### src/rtl/kb_info_writer.sv
// PS/2 keyboard receiver that folds E0/F0 prefixes into single key events and
// publishes one 32-bit event word per key on the kb_info write port.
module kb_info_writer #(
  parameter logic [31:0] KB_INFO_OFFSET = 32'h00500000,
  parameter int unsigned TIMEOUT_CYCLES = 50000,
  parameter logic [15:0] SEQ_INIT       = 16'h0000
) (
  input  logic        clk,
  input  logic        rst,
  input  logic        ps2_clk,
  input  logic        ps2_data,
  output logic [31:0] kb_wraddr,
  output logic [31:0] kb_wrdata,
  output logic        kb_we,
  output logic        frame_err
);

  localparam int TO_W = $clog2(TIMEOUT_CYCLES + 1);
  localparam logic [TO_W-1:0] TO_MAX = TO_W'(TIMEOUT_CYCLES);

  typedef enum logic [1:0] {
    S_IDLE  = 2'd0,
    S_RECV  = 2'd1,
    S_CHECK = 2'd2
  } state_t;

  state_t          state, state_n;
  logic            ps2_clk_p0, ps2_clk_p1, ps2_clk_p2;
  logic            ps2_dat_p0, ps2_dat_p1;
  logic            fall, dat;
  logic [3:0]      bit_cnt;
  logic [10:0]     frame;
  logic [TO_W-1:0] to_cnt;
  logic            to_hit;
  logic            start_en, shift_en, check_en, to_expire;
  logic            ext_f, brk_f;
  logic            shift_l, shift_r, ctrl;
  logic            shift_l_n, shift_r_n, ctrl_n;
  logic [15:0]     seq;
  logic [7:0]      code;
  logic            frame_ok, is_event;

  function automatic logic frame_valid(input logic [10:0] f);
    // f[0]=start, f[8:1]=data, f[9]=parity, f[10]=stop
    return (^f[9:1]) & f[10];
  endfunction

  function automatic logic [31:0] pack_event(
    input logic [7:0]  sc,
    input logic        ext,
    input logic        brk,
    input logic        shift,
    input logic        ctl,
    input logic [15:0] sq
  );
    return {sq, 4'b0000, ctl, shift, brk, ext, sc};
  endfunction

  assign kb_wraddr = KB_INFO_OFFSET;

  // ---- stage p0/p1: two-flop synchronizers; p2: clock history for edge detect
  // Reset to the idle-high line level so release never looks like a falling edge.
  always_ff @(posedge clk) begin
    if (rst) begin
      ps2_clk_p0 <= 1'b1;
      ps2_clk_p1 <= 1'b1;
      ps2_clk_p2 <= 1'b1;
      ps2_dat_p0 <= 1'b1;
      ps2_dat_p1 <= 1'b1;
    end else begin
      ps2_clk_p0 <= ps2_clk;
      ps2_clk_p1 <= ps2_clk_p0;
      ps2_clk_p2 <= ps2_clk_p1;
      ps2_dat_p0 <= ps2_data;
      ps2_dat_p1 <= ps2_dat_p0;
    end
  end

  assign fall = ps2_clk_p2 & ~ps2_clk_p1;
  assign dat  = ps2_dat_p1;

  // ---- frame FSM: state register
  always_ff @(posedge clk) begin
    if (rst) state <= S_IDLE;
    else     state <= state_n;
  end

  assign to_hit = (to_cnt == TO_MAX);

  // ---- frame FSM: next state
  always_comb begin
    state_n = state;
    case (state)
      S_IDLE: begin
        if (fall && !dat) state_n = S_RECV;
      end
      S_RECV: begin
        if (fall && bit_cnt == 4'd10) state_n = S_CHECK;
        else if (!fall && to_hit)     state_n = S_IDLE;
      end
      S_CHECK: begin
        // An edge here is the start bit of the next frame and must be kept.
        if (fall && !dat) state_n = S_RECV;
        else              state_n = S_IDLE;
      end
      default: state_n = S_IDLE;
    endcase
  end

  // ---- frame FSM: control outputs
  always_comb begin
    start_en  = 1'b0;
    shift_en  = 1'b0;
    check_en  = 1'b0;
    to_expire = 1'b0;
    case (state)
      S_IDLE: begin
        start_en = fall & ~dat;
        shift_en = fall & ~dat;
      end
      S_RECV: begin
        shift_en  = fall;
        to_expire = ~fall & to_hit;
      end
      S_CHECK: begin
        check_en = 1'b1;
        start_en = fall & ~dat;
        shift_en = fall & ~dat;
      end
      default: ;
    endcase
  end

  // bit_cnt holds the number of bits already captured in the current frame
  always_ff @(posedge clk) begin
    if (rst) begin
      bit_cnt <= 4'd0;
    end else if (start_en) begin
      bit_cnt <= 4'd1;
    end else if (state == S_RECV && fall) begin
      bit_cnt <= (bit_cnt == 4'd10) ? 4'd0 : bit_cnt + 4'd1;
    end else if (to_expire) begin
      bit_cnt <= 4'd0;
    end
  end

  always_ff @(posedge clk) begin
    if (shift_en) frame <= {dat, frame[10:1]};
  end

  always_ff @(posedge clk) begin
    if (rst)                          to_cnt <= '0;
    else if (fall || state != S_RECV) to_cnt <= '0;
    else                              to_cnt <= to_cnt + 1'b1;
  end

  // ---- check stage: decode the completed frame
  assign code     = frame[8:1];
  assign frame_ok = frame_valid(frame);
  assign is_event = check_en & frame_ok & (code != 8'hE0) & (code != 8'hF0);

  always_comb begin
    shift_l_n = shift_l;
    shift_r_n = shift_r;
    ctrl_n    = ctrl;
    if (code == 8'h12 && !ext_f) shift_l_n = ~brk_f;
    if (code == 8'h59 && !ext_f) shift_r_n = ~brk_f;
    if (code == 8'h14)           ctrl_n    = ~brk_f;
  end

  always_ff @(posedge clk) begin
    if (rst) begin
      ext_f   <= 1'b0;
      brk_f   <= 1'b0;
      shift_l <= 1'b0;
      shift_r <= 1'b0;
      ctrl    <= 1'b0;
      seq     <= SEQ_INIT;
    end else if (to_expire || (check_en && !frame_ok)) begin
      ext_f <= 1'b0;
      brk_f <= 1'b0;
    end else if (check_en) begin
      if (code == 8'hE0) begin
        ext_f <= 1'b1;
      end else if (code == 8'hF0) begin
        brk_f <= 1'b1;
      end else begin
        shift_l <= shift_l_n;
        shift_r <= shift_r_n;
        ctrl    <= ctrl_n;
        ext_f   <= 1'b0;
        brk_f   <= 1'b0;
        seq     <= seq + 16'd1;
      end
    end
  end

  // ---- output stage: registered write port
  always_ff @(posedge clk) begin
    if (rst) begin
      kb_we     <= 1'b0;
      frame_err <= 1'b0;
      kb_wrdata <= 32'd0;
    end else begin
      kb_we     <= is_event;
      frame_err <= (check_en & ~frame_ok) | to_expire;
      if (is_event)
        kb_wrdata <= pack_event(code, ext_f, brk_f, shift_l_n | shift_r_n,
                                ctrl_n, seq + 16'd1);
    end
  end

endmodule
### config.mk
export PLATFORM = asap7
export DESIGN_NAME = kb_info_writer
export DESIGN_NICKNAME = d
export VERILOG_FILES = /design/src/rtl/kb_info_writer.sv
export SDC_FILE = /design/constraint.sdc
export NUM_CORES = 1
export LEC_CHECK = 0
export ABC_CLOCK_PERIOD_IN_PS = 890
export BUFFER_PORTS_ARGS = -buffer_cell BUFx2_ASAP7_75t_R
export CAP_MARGIN = 25
export CORE_ASPECT_RATIO = 0.6
export CORE_UTILIZATION = 40
export CORNER = TC
export DETAILED_ROUTE_END_ITERATION = 7
export PLACE_DENSITY_LB_ADDON = 0.12
export RECOVER_POWER = 25
export SETUP_SLACK_MARGIN = 5.0
export SKIP_CTS_REPAIR_TIMING = 1
export SYNTH_ARGS = -nofsm -noshare
export SYNTH_HDL_FRONTEND = slang
export SYNTH_SLANG_ARGS = --single-unit
### constraint.sdc
# times in ps, capacitances in fF
create_clock -name clk -period 890 [get_ports clk]
set_input_delay 89 -clock clk [delete_from_list [all_inputs] [get_ports clk]]
set_output_delay 89 -clock clk [all_outputs]
set_load 1 [all_outputs]
# --- Word level (Yosys, flattened, before mapping) ---
# Cells that the tools add are included.
# Widths: inputs -> output; s select.
totals:
  register_bits: 89
  inputBits: 4
  out_inout_bits: 66
  word_cells: 99
classes:
  n_addsub: 3
  eq_ne: 15
  n_mux: 19
  n_bitwise: 18
  reduce_logical: 25
op_table:
  columns: ["operator", "n"]
  rows:
  - ["$add 16x1->16 const B", 2]
  - ["$eq 16x16->1 const B", 1]
  - ["$eq 8x5->1 const B", 2]
  - ["$eq 8x8->1 const B", 2]
  - ["$ne 8x8->1 const B", 2]
  - ["$mux 4", 3]
  - ["$mux 1", 11]
  - ["$reduce_xor 9->1", 1]
  - ["$and 1x1->1", 8]
  - ["$eq 8x7->1 const B", 1]
  - ["$not 1->1", 8]
  - ["$reduce_or 2->1", 4]
  - ["$logic_and 1x1->1", 7]
  - ["$mux 2", 3]
  - ["$pmux 2 s3", 1]
  - ["$reduce_and 2->1", 3]
  - ["$add 4x1->4 const B", 1]
  - ["$eq 4x4->1 const B", 1]
  - ["$logic_not 1->1", 4]
  - ["$ne 2x2->1 const B", 2]
  - ["$reduce_and 4->1", 1]
  - ["$ne 3x3->1 const B", 1]
  - ["$reduce_bool 3->1", 1]
  - ["$eq 2x1->1 const B", 1]
  - ["7 further kinds", 9]

# --- Logic depth before layout (Yosys ltp) ---
# Gate-level depths: netlist of the first run.
logic_depth:
  depth_word: 8
  mapped_depth: 8

# --- Worst setup path before layout of the first run ---
# No wires, ideal clock.
synth_path:
  path_kind: "reg-to-reg"
  start: "reg to_cnt[0]"
  end: "reg to_cnt[15]"
  setup_time_ps: 17.3
  arrival_time_ps: 316.3
  required_ps: 872.7
  path_slack_ps: 556.4
  stages_incl_launch_ff: 7
  n_path_buf: 0
  period_less_slack_ps: 333.6
  path_cell_list: "DFFHQNx1 OR5x1 OR5x1 OR3x1 OR3x1 XOR2x2 AND2x2"
synth_via:
  elab_chain_cells: 1
synth_lines:
  columns: ["item", "line_no", "text"]
  rows:
  - ["start, declared", "33", "logic [TO_W-1:0] to_cnt;"]
  - ["start signal, assigned", "154", "else to_cnt <= to_cnt + 1'b1;"]
  - ["$add 16x1->16", "154", null]
# No other way between the ends.
# A chain may end at the register's enable or synchronous reset.

# --- Worst setup path in the final report of the first run ---
layout_path:
  start: "reg frame[6]"
  end: "reg seq[3]"
layout_via:
  elab_chain_cells: 7
layout_lines:
  columns: ["item", "line_no", "text"]
  rows:
  - ["start, declared", "32", "logic [10:0] frame;"]
  - ["start signal, assigned", "148", "if (shift_en) frame <= {dat, frame[10:1]};"]
  - ["$reduce_xor 9->1", "45", "return (^f[9:1]) & f[10];"]
  - ["$and 1x1->1", "45", null]
  - ["$logic_not 1->1", "179", "end else if (to_expire || (check_en && !frame_ok)) begin"]
  - ["$logic_and 1x1->1", "179", null]
  - ["$logic_or 1x1->1", "179", null]
  - ["$not 1->1 (no line)", null, null]
  - ["$reduce_and 4->1 (no line) *", null, null]
  - ["end signal, assigned", "193", "seq <= seq + 16'd1;"]
  - ["end, declared", "39", "logic [15:0] seq;"]
# Mark *: on every way between the ends. The rest lies on a longest branch, timed or not.

==> results of run 1 <==
-- where the power goes --
group | internal [µW] | total (µW) | switching [µW]
sequential | 101 | 107 | 6.09
clock | 46.5 | 78.6 | 32.2
combinational | 22.5 | 88.5 | 66.0
total | 169 | 274 | 104
-- final cells by class --
class	instances	area share
Sequential cell	71	0.368
Timing Repair Buffer	34	0.0443
Tie cell	36	0.0280
Clock buffer	15	0.0383
Inverter	58	0.0451
Multi-Input combinational cell	231	0.443
Tap cell	64	0.0332
-- worst register-to-register path, stage by stage, from the launching register on --
cell      delay (ps)
DFFHQNx1          73
XNOR2x2           46
XNOR2x1           21
XNOR2x2           32
XNOR2x2           79
NAND2x1          112
OA211x2           51
-- placed cells by master (no fill, tap or decap), types with 2 or more instances in the layout --
master    count
TIELOx1      34
OA21x2       11
BUFx2        34
AND4x1        7
XNOR2x2       6
INVx1        58
AND3x1       27
AO31x2       10
TIEHIx1       2
OR3x1        20
OR2x2        15
DFFHQNx1     71
AND2x2        6
NAND2x1      27
NOR2x1       15
AOI21x1       7
XOR2x2        4
BUFx4         9
AOI211x1      4
OAI21x1       6
OR5x1         6
AND5x1        8
OR4x1         9
OA211x2      16
AO21x1       20
BUFx10        3
-- metrics by stage --
step	hold slack (ps)	instances	power, µW
global route	42.5	509	282
finish	45.9	509	274
detailed placement	46.0	494	199
floorplan	45.7	453	200
global placement	46.8	494	198
CTS	45.1	509	275
-- per-layer routing --
metal / up-vias / routed length (µm) / share of wire
M5: 0 / 24 / 0.025
M4: 45 / 98 / 0.10
M2: 1830 / 477 / 0.50
M3: 183 / 360 / 0.37
M7: - / 0 / 0
M1: 1382 / - / -
M6: 0 / 0 / 0
-- logic make-up (layout without fill, tap and decap cells) --
family,count (synthesis),count (layout)
flip-flops,71,71
AO/OA/AOI/OAI,77,77
buffers and inverters,115,107
AND/OR/NAND/NOR,143,143
other,2,36
XOR/XNOR,11,11
-- registers in the layout (all words and copies together) (netlist names), 2 cells and up --
name and cells:
state 2, seq 16, bit_cnt 4, to_cnt 16
kb_wrdata 11, frame 10
-- worst min-delay path by stage --
stage                     cells after the start  startpoint  slack (ps)    endpoint
after detailed placement                      1  ps2_clk_p0          46  ps2_clk_p1
final                                         1  ps2_clk_p0          46  ps2_clk_p1
after CTS                                     2     ps2_clk          45  ps2_clk_p0
after global placement                        1  ps2_clk_p0          47  ps2_clk_p1
after floorplan                               1  ps2_dat_p0          46         dat
after global routing                          2     ps2_clk          42  ps2_clk_p0
==> reports/metrics.yaml, run 1 <==
multiInputGateArea_um2: 25.0
grt_pass1_vias: 3086
hp-class: "reg -> reg"
fin_crit_sh: 0.478
timing_hold_violations_final: 0
crit_chain: "XNOR2x2 -> XNOR2x1 -> XNOR2x2 -> XNOR2x2 -> NAND2x1 -> OA211x2"
die_area_um2: 182
drc: 0
setup_ws_ps: 465
viasPerCell: 6.76
fin_tns_setup_ps: 0
p_leak_uw: 0.0497
grt_pass1_wl_mm: 1.54
cp_top_family: "XOR/XNOR gates"
cts_root_buf: "BUFx4"
grtUsageTotal: 0.0656
min_period_ps: 425
nets: 445
r2r-end: "seq[3]"
synth_comb_area_leader: "simple AND/OR/NAND/NOR gates"
fin_skew_ps: 4.05
synthSimpleGateAreaFrac: 0.257
crit_start: "frame[6]"
synth_xor_area_frac: 0.0339
vias: 3440
slew_viol_final: 0
yosys_most_used_dff: "DFFHQNx1"
m4_usage: 0.0369
synthCells: 419
design.core.area_um2: 127
cp_max_fo: 33
grtUsagem3: 0.100
areaGrowthSynthToFinish_pct: 7.31
worstSkewPairLatency_ps: 62
critPathMaxStageDelay_ps: 98
cts_tree: "done"
synthMostInstantiatedCell: "DFFHQNx1"
post_dp_cell_area_um2: 54.1
path_depth: 6
cp_slowest_cell: "NAND2x1"
crit_top_cell: "XNOR2x2"
maxCapViolCount: 0
clock.fmax_mhz: 2350
worst_pin_slew_ps: 236
cts.path.max_buffers: 2
criticalPathCategory: "reg -> reg"
gp_congestion: 0.545
clk_pin_slew_worst_paths_ps: 22
place_ws_ps: 470
avgSynthCellArea_um2: 0.125
worstSetupEndpointType: "flop"
final-seq-area_um2: 20.7
worst_ep_arrival_time_ps: 475
required_ps: 940
ir_worst_vdd_v: 0.00250
wl_per_cell_um: 1.89
stdcell_area_um2: 56.3
dp_hpwl_um: 693
r2r_start: "frame[6]"
wirelength_um: 961
setup_viol: 0
synth_top_area_share: 0.395
ant_nets: 0
start_util: 0.412
synth_compound_area_frac: 0.185
gr-usage-m2: 0.175
synth_fa_ha_area_frac: 0
busiest_layer: "M2"
ys_seq_elements: 71
ys.warnings.count: 1
syn_area_um2: 52.5
htree_levels: 3
die_w_um: 16.8
n_fill_cell: 628
async_reset_ff_frac: 0
final_core_util: 0.442
status: "finished, final reports clean"
synth_common_cells: "DFFHQNx1 (71), INVx1 (58), BUFx2 (56)"
start_kind: "flop"
grt_max_degree: 36
rsz0062_at_grt: "false"
p_per_area_nw_per_um2: 4860
die_height_um: 10.9
ff2ff_setup_slack_ps: 465
drtIter0Drc: 110
antenna_cells: 0
port_buffers: 33
drive_gt1_frac: 0.267
cts_sinks: 71
cts_made_buffers: 9
seq_area_frac_synth: 0.395
rr_worst_depth: 6
yosysTopAreaCell: "DFFHQNx1"
firstDrtPassIters: 4
globalRoute.totalOverflow: 0
path_buf_inv: 0
worstSetupEndpoint: "seq[3]"
slew_headroom: 0.261
ys_types: 32
netlist_top_cells_area: "DFFHQNx1 (39%), BUFx2 (7.8%), INVx1 (4.8%)"
row_count: 32
io_pins: 70
(Power assumes the default switching activity.)
==> run 2, diff against run 1 <==
ABC_CLOCK_PERIOD_IN_PS = 340   (was 890)
clock period = 340 ps   (was 890 ps; I/O delays follow)
==> reports/metrics.yaml, run 2 (same netlist as run 1, synthesis figures left out) <==
status: "finished, final reports clean"
ff2ff_setup_slack_ps: 12  # -453 ps
worstSetupEndpointType: "flop"
cp_max_fo: 5  # -85%
path_buf_inv: 0  # unchanged
worst_ep_arrival_time_ps: 380  # -95 ps
design.core.area_um2: 127  # unchanged
cp_top_family: "simple AND/OR/NAND/NOR gates"
vias: 3532  # +2.7%
start_util: 0.412  # unchanged
clock.fmax_mhz: 3050  # +30%
grtUsageTotal: 0.0668  # +0.00113
fin_crit_sh: 0.965  # +0.487
power_frac_clock: 0.289  # +0.002
most-common-layout-cells: "DFFHQNx1 (71), INVx1 (58), BUFx2 (37)"
slew_viol_final: 0  # unchanged
criticalPathCategory: "reg -> reg"
firstDrtPassIters: 4  # unchanged
m4_length_um: 87  # -11%
io_pins: 70  # unchanged
ant_nets: 0  # unchanged
n_fill_cell: 681  # +8.4%
nets: 469  # +5.4%
netSwitchingPower_uw: 289  # +180%
min_period_ps: 328  # -97.2 ps
grt_pass1_vias: 3212  # +4.1%
intPower_uw: 481  # +180%
worstSkewPairLatency_ps: 64  # +2 ps
rsz0062_at_grt: "false"
wl_per_cell_um: 1.86  # -1.6%
r2r-end: "to_cnt[15]"
cts_made_buffers: 9  # unchanged
finalPower_uw: 770  # +180%
cts_root_buf: "BUFx4"
required_ps: 392  # -548 ps
globalRoute.totalOverflow: 0  # unchanged
p_leak_uw: 0.0539  # +8.5%
drc: 0  # unchanged
port_buffers: 33  # unchanged
r2r_start: "to_cnt[1]"
p_per_area_nw_per_um2: 13100  # +170%
final_common_cell: "DFFHQNx1"
start_kind: "flop"
cts_tree: "done"
seqPwrFrac: 0.356  # -0.033
htree_levels: 3  # unchanged
drtIter0Drc: 44  # -60%
hp-class: "in -> reg"
die_area_um2: 182  # unchanged
setup_viol: 0  # unchanged
dp_hpwl_um: 716  # +3.4%
viasPerCell: 6.61  # -2.1%
p_comb_frac: 0.354  # +0.031
switching_share: 0.375  # -0.00596
antenna_cells: 0  # unchanged
grt_pass1_wl_mm: 1.57  # +2.3%
worst_hold_startpoint: "ps2_clk"
fin_tns_setup_ps: 0  # unchanged
row_count: 32  # unchanged
areaGrowthSynthToFinish_pct: 11.8
clk_pin_slew_worst_paths_ps: 23  # about the same
cts.path.max_buffers: 2  # unchanged
worst_pin_slew_ps: 101  # -136 ps
drive_gt1_frac: 0.309  # +0.0411
cts_sinks: 71  # unchanged
ir_worst_vdd_v: 0.00930  # +270%
die_height_um: 10.9  # unchanged
maxCapViolCount: 0  # unchanged
crit_chain: "OR5x1 -> OR5x1 -> OR3x1 -> OR3x1 -> XOR2x2 -> AND2x2"
timing_hold_violations_final: 0  # unchanged
cp_slowest_cell: "DFFHQNx1"
fin_skew_ps: 4.16  # +0.107 ps
critPathMaxStageDelay_ps: 69  # -30 ps
slew_headroom: 0.685  # +0.424
rr_worst_depth: 6  # unchanged
wirelength_um: 992  # +3.2%
m2_length_um: 493  # +3.4%
final-seq-area_um2: 20.7  # unchanged
min_to: "ps2_clk_p0"
multiInputGateArea_um2: 25.0  # about the same
min_path_cells: 3  # +2
wl_m3_um: 389  # +8.1%
die_w_um: 16.8  # unchanged
largestRegisters: "seq x16, to_cnt x16, kb_wrdata x11"
gp_congestion: 0.546  # +0.17%
grt_max_degree: 33  # -8.3%
-- run 2: changes by cell type in the layout (fill, tap and decap cells not counted), sizes merged --
cell	previous run	this run
BUF	49	72
INV	58	60
-- run 2: worst min-delay path, cell delays in order --
cell   delay, ps
BUFx2         15
BUFx2         17
OR2x2         21
-- run 2: power groups by stage --
stage / clock, µW / sequential [µW] / combinational [µW]
after floorplan: 0 / 287 / 236
after global placement: 0 / 285 / 272
after detailed placement: 0 / 285 / 271
after CTS: 227 / 274 / 272
after global routing: 235 / 275 / 287
final: 223 / 274 / 273
-- run 2: stage by stage --
stage | worst slack, ps | cell area [µm²] | hold WS, ps | utilization | std cells
3_3_place_gp | 3.22 | 55.7 | 46.3 | 0.438 | 511
5_1_grt | 5.67 | 58.6 | 2.28 | 0.460 | 534
3_5_place_dp | -0.489 | 55.7 | 46.0 | 0.438 | 511
4_1_cts | -1.14 | 58.1 | -11.8 | 0.456 | 527
2_1_floorplan | 6.40 | 53.9 | 44.1 | - | 453
6_report | 11.8 | 58.6 | 7.63 | 0.460 | 534
-- run 2: worst max-delay path by stage --
stage / startpoint / end / slack (ps) / cells after the start
after floorplan: to_cnt[0] / to_cnt[15] / 6 / 6
final: to_cnt[1] / to_cnt[15] / 12 / 6
after CTS: seq[4] / seq[15] / -1 / 6
after global placement: seq[4] / seq[15] / 3 / 6
after detailed placement: seq[4] / seq[15] / -0.5 / 6
after global routing: to_cnt[1] / to_cnt[15] / 6 / 6
-- run 2: layout make-up --
cell class              instances  share of cell area
multi-input cells             231               0.426
flip-flops and latches         71               0.353
repair buffers                 58              0.0783
inverters                      58              0.0433
clock buffers                  14              0.0381
well taps                      64              0.0318
tie cells                      36              0.0269
clock inverters                 2             0.00249
-- run 2: per-layer routing --
| layer | track usage | share of wire | vias up |
|---|---|---|---|
| M7 | 0 | 0 | - |
| M6 | 0 | 0 | 0 |
| M5 | 0.0161 | 0.022 | 0 |
| M4 | 0.0305 | 0.088 | 46 |
| M3 | 0.104 | 0.39 | 194 |
| M2 | 0.180 | 0.50 | 1860 |
| M1 | - | - | 1432 |
==> run 3, diff against run 2 <==
PLACE_DENSITY_LB_ADDON = 0.15   (was 0.12)
==> reports/metrics.yaml, run 3 (same netlist as run 1, synthesis figures left out) <==
ant_nets: 0  # unchanged
drc: 0  # unchanged
fin_crit_sh: 0.956  # -0.00984
m4_usage: 0.0373  # +0.00686
r2r-end: "to_cnt[15]"
min_period_ps: 325  # -3.35 ps
fin_tns_setup_ps: 0  # unchanged
critPathMaxStageDelay_ps: 72  # +3 ps
largestRegisters: "seq x16, to_cnt x16, kb_wrdata x11"
cp_slowest_cell: "DFFHQNx1"
viasPerCell: 6.70  # +1.3%
final_common_cell: "DFFHQNx1"
row_count: 32  # unchanged
htree_levels: 3  # unchanged
cp_max_fo: 6  # +1
most-common-layout-cells: "DFFHQNx1 (71), INVx1 (58), BUFx2 (37)"
io_pins: 70  # unchanged
cts_tree: "done"
clk_pin_slew_worst_paths_ps: 23  # about the same
setup_viol: 0  # unchanged
drtIter0Drc: 51  # +16%
min_path_cells: 3  # unchanged
final_core_util: 0.462  # +0.00217
crit_start: "to_cnt[0]"
vias: 3579  # +1.3%
wirelength_um: 973  # -1.9%
min_to: "ps2_clk_p0"
cp_top_family: "simple AND/OR/NAND/NOR gates"
worstSkewPairLatency_ps: 64  # about the same
cts_sinks: 71  # unchanged
cts_root_buf: "BUFx4"
areaGrowthSynthToFinish_pct: 12.3
port_buffers: 33  # unchanged
ir_worst_vdd_v: 0.00538  # -42%
worst_pin_slew_ps: 105  # +4.11 ps
hp-class: "in -> reg"
grt_pass1_vias: 3166  # -1.4%
cts.path.max_buffers: 2  # unchanged
worst_ep_arrival_time_ps: 376  # -4 ps
timing_hold_violations_final: 0  # unchanged
rr_worst_depth: 6  # unchanged
grt_max_degree: 18  # -45%
antenna_cells: 0  # unchanged
path_buf_inv: 0  # unchanged
die_w_um: 16.8  # unchanged
die_area_um2: 182  # unchanged
worstSetupEndpointType: "flop"
wl_per_cell_um: 1.82  # -1.9%
globalRoute.totalOverflow: 0  # unchanged
maxCapViolCount: 0  # unchanged
dp_hpwl_um: 720  # +0.47%
worst_hold_startpoint: "ps2_clk"
required_ps: 391  # about the same
start_util: 0.412  # unchanged
design.core.area_um2: 127  # unchanged
p_per_area_nw_per_um2: 13800  # +5.2%
ff2ff_setup_slack_ps: 15  # +3 ps
n_fill_cell: 670  # -1.6%
drive_gt1_frac: 0.309  # unchanged
busiest_layer: "M2"
p_leak_uw: 0.0540  # +0.17%
gp_congestion: 0.558  # +2.2%
rsz0062_at_grt: "false"
gr-usage-m2: 0.174  # -0.00552
r2r_start: "to_cnt[0]"
crit_chain: "OR5x1 -> OR5x1 -> OR3x1 -> OR3x1 -> XOR2x2 -> AND2x2"
criticalPathCategory: "reg -> reg"
grtUsageTotal: 0.0658  # -0.000990
clock.fmax_mhz: 3080  # +1.0%
grtUsagem3: 0.101  # -0.00298
die_height_um: 10.9  # unchanged
fin_skew_ps: 4.42  # +0.262 ps
cts_made_buffers: 9  # unchanged
slew_viol_final: 0  # unchanged
status: "finished, final reports clean"
firstDrtPassIters: 4  # unchanged
nets: 469  # unchanged
slew_headroom: 0.672  # -0.0128
grt_pass1_wl_mm: 1.55  # -1.5%
start_kind: "flop"
run 3: cell types whose count changed in the layout (fill, tap and decap cells not counted):
cell,delta
BUFx10,+2
BUFx3,-1
BUFx4f,-1
BUFx6f,+1
INVx3,-1
run 3: worst min-delay path: stages:
cell and delay (ps):
BUFx2 15, BUFx2 17, OR2x2 21
run 3: per-stage QoR:
| step | hold WS [ps] | setup WS, ps | area [µm²] | total power, µW | instances |
|---|---|---|---|---|---|
| 3_5_place_dp | 46.1 | 11.9 | 56.2 | 579 | 516 |
| 5_1_grt | 4.51 | 5.44 | 58.9 | 833 | 534 |
| 2_1_floorplan | 44.1 | 6.40 | 53.9 | 523 | 453 |
| 4_1_cts | -10.3 | 9.91 | 58.8 | 814 | 532 |
| 3_3_place_gp | 45.9 | 16.1 | 56.2 | 579 | 516 |
| 6_report | 8.92 | 15.1 | 58.9 | 814 | 534 |
run 3: per-layer routing:
metal  vias to the layer above  wire length [µm]
M1                        1432                 -
M2                        1894               459
M3                         207               378
M4                          46               115
M5                           0                19
M6                           0                 0
M7                           -                 0
run 3: area by class of cell:
| class | count | area [µm²] | area share |
|---|---|---|---|
| clock inverters | 1 | 0.0729 | 0.00124 |
| well taps | 64 | 1.87 | 0.0317 |
| multi-input cells | 231 | 25.0 | 0.424 |
| flip-flops and latches | 71 | 20.7 | 0.351 |
| tie cells | 36 | 1.57 | 0.0267 |
| clock buffers | 15 | 2.52 | 0.0428 |
| inverters | 58 | 2.54 | 0.0431 |
| repair buffers | 58 | 4.65 | 0.0790 |
run 3: worst max path at each step:
stage / cells after the start / to
CTS: 6 / seq[15]
detailed placement: 6 / seq[15]
global route: 7 / seq[2]
floorplan: 6 / to_cnt[15]
global placement: 7 / seq[3]
finish: 6 / to_cnt[15]
run 3: where the power goes:
group	switching (µW)	internal [µW]	leakage, µW
clock network	92.4	149	0.00364
logic	192	107	0.0348
registers	10.5	263	0.0156
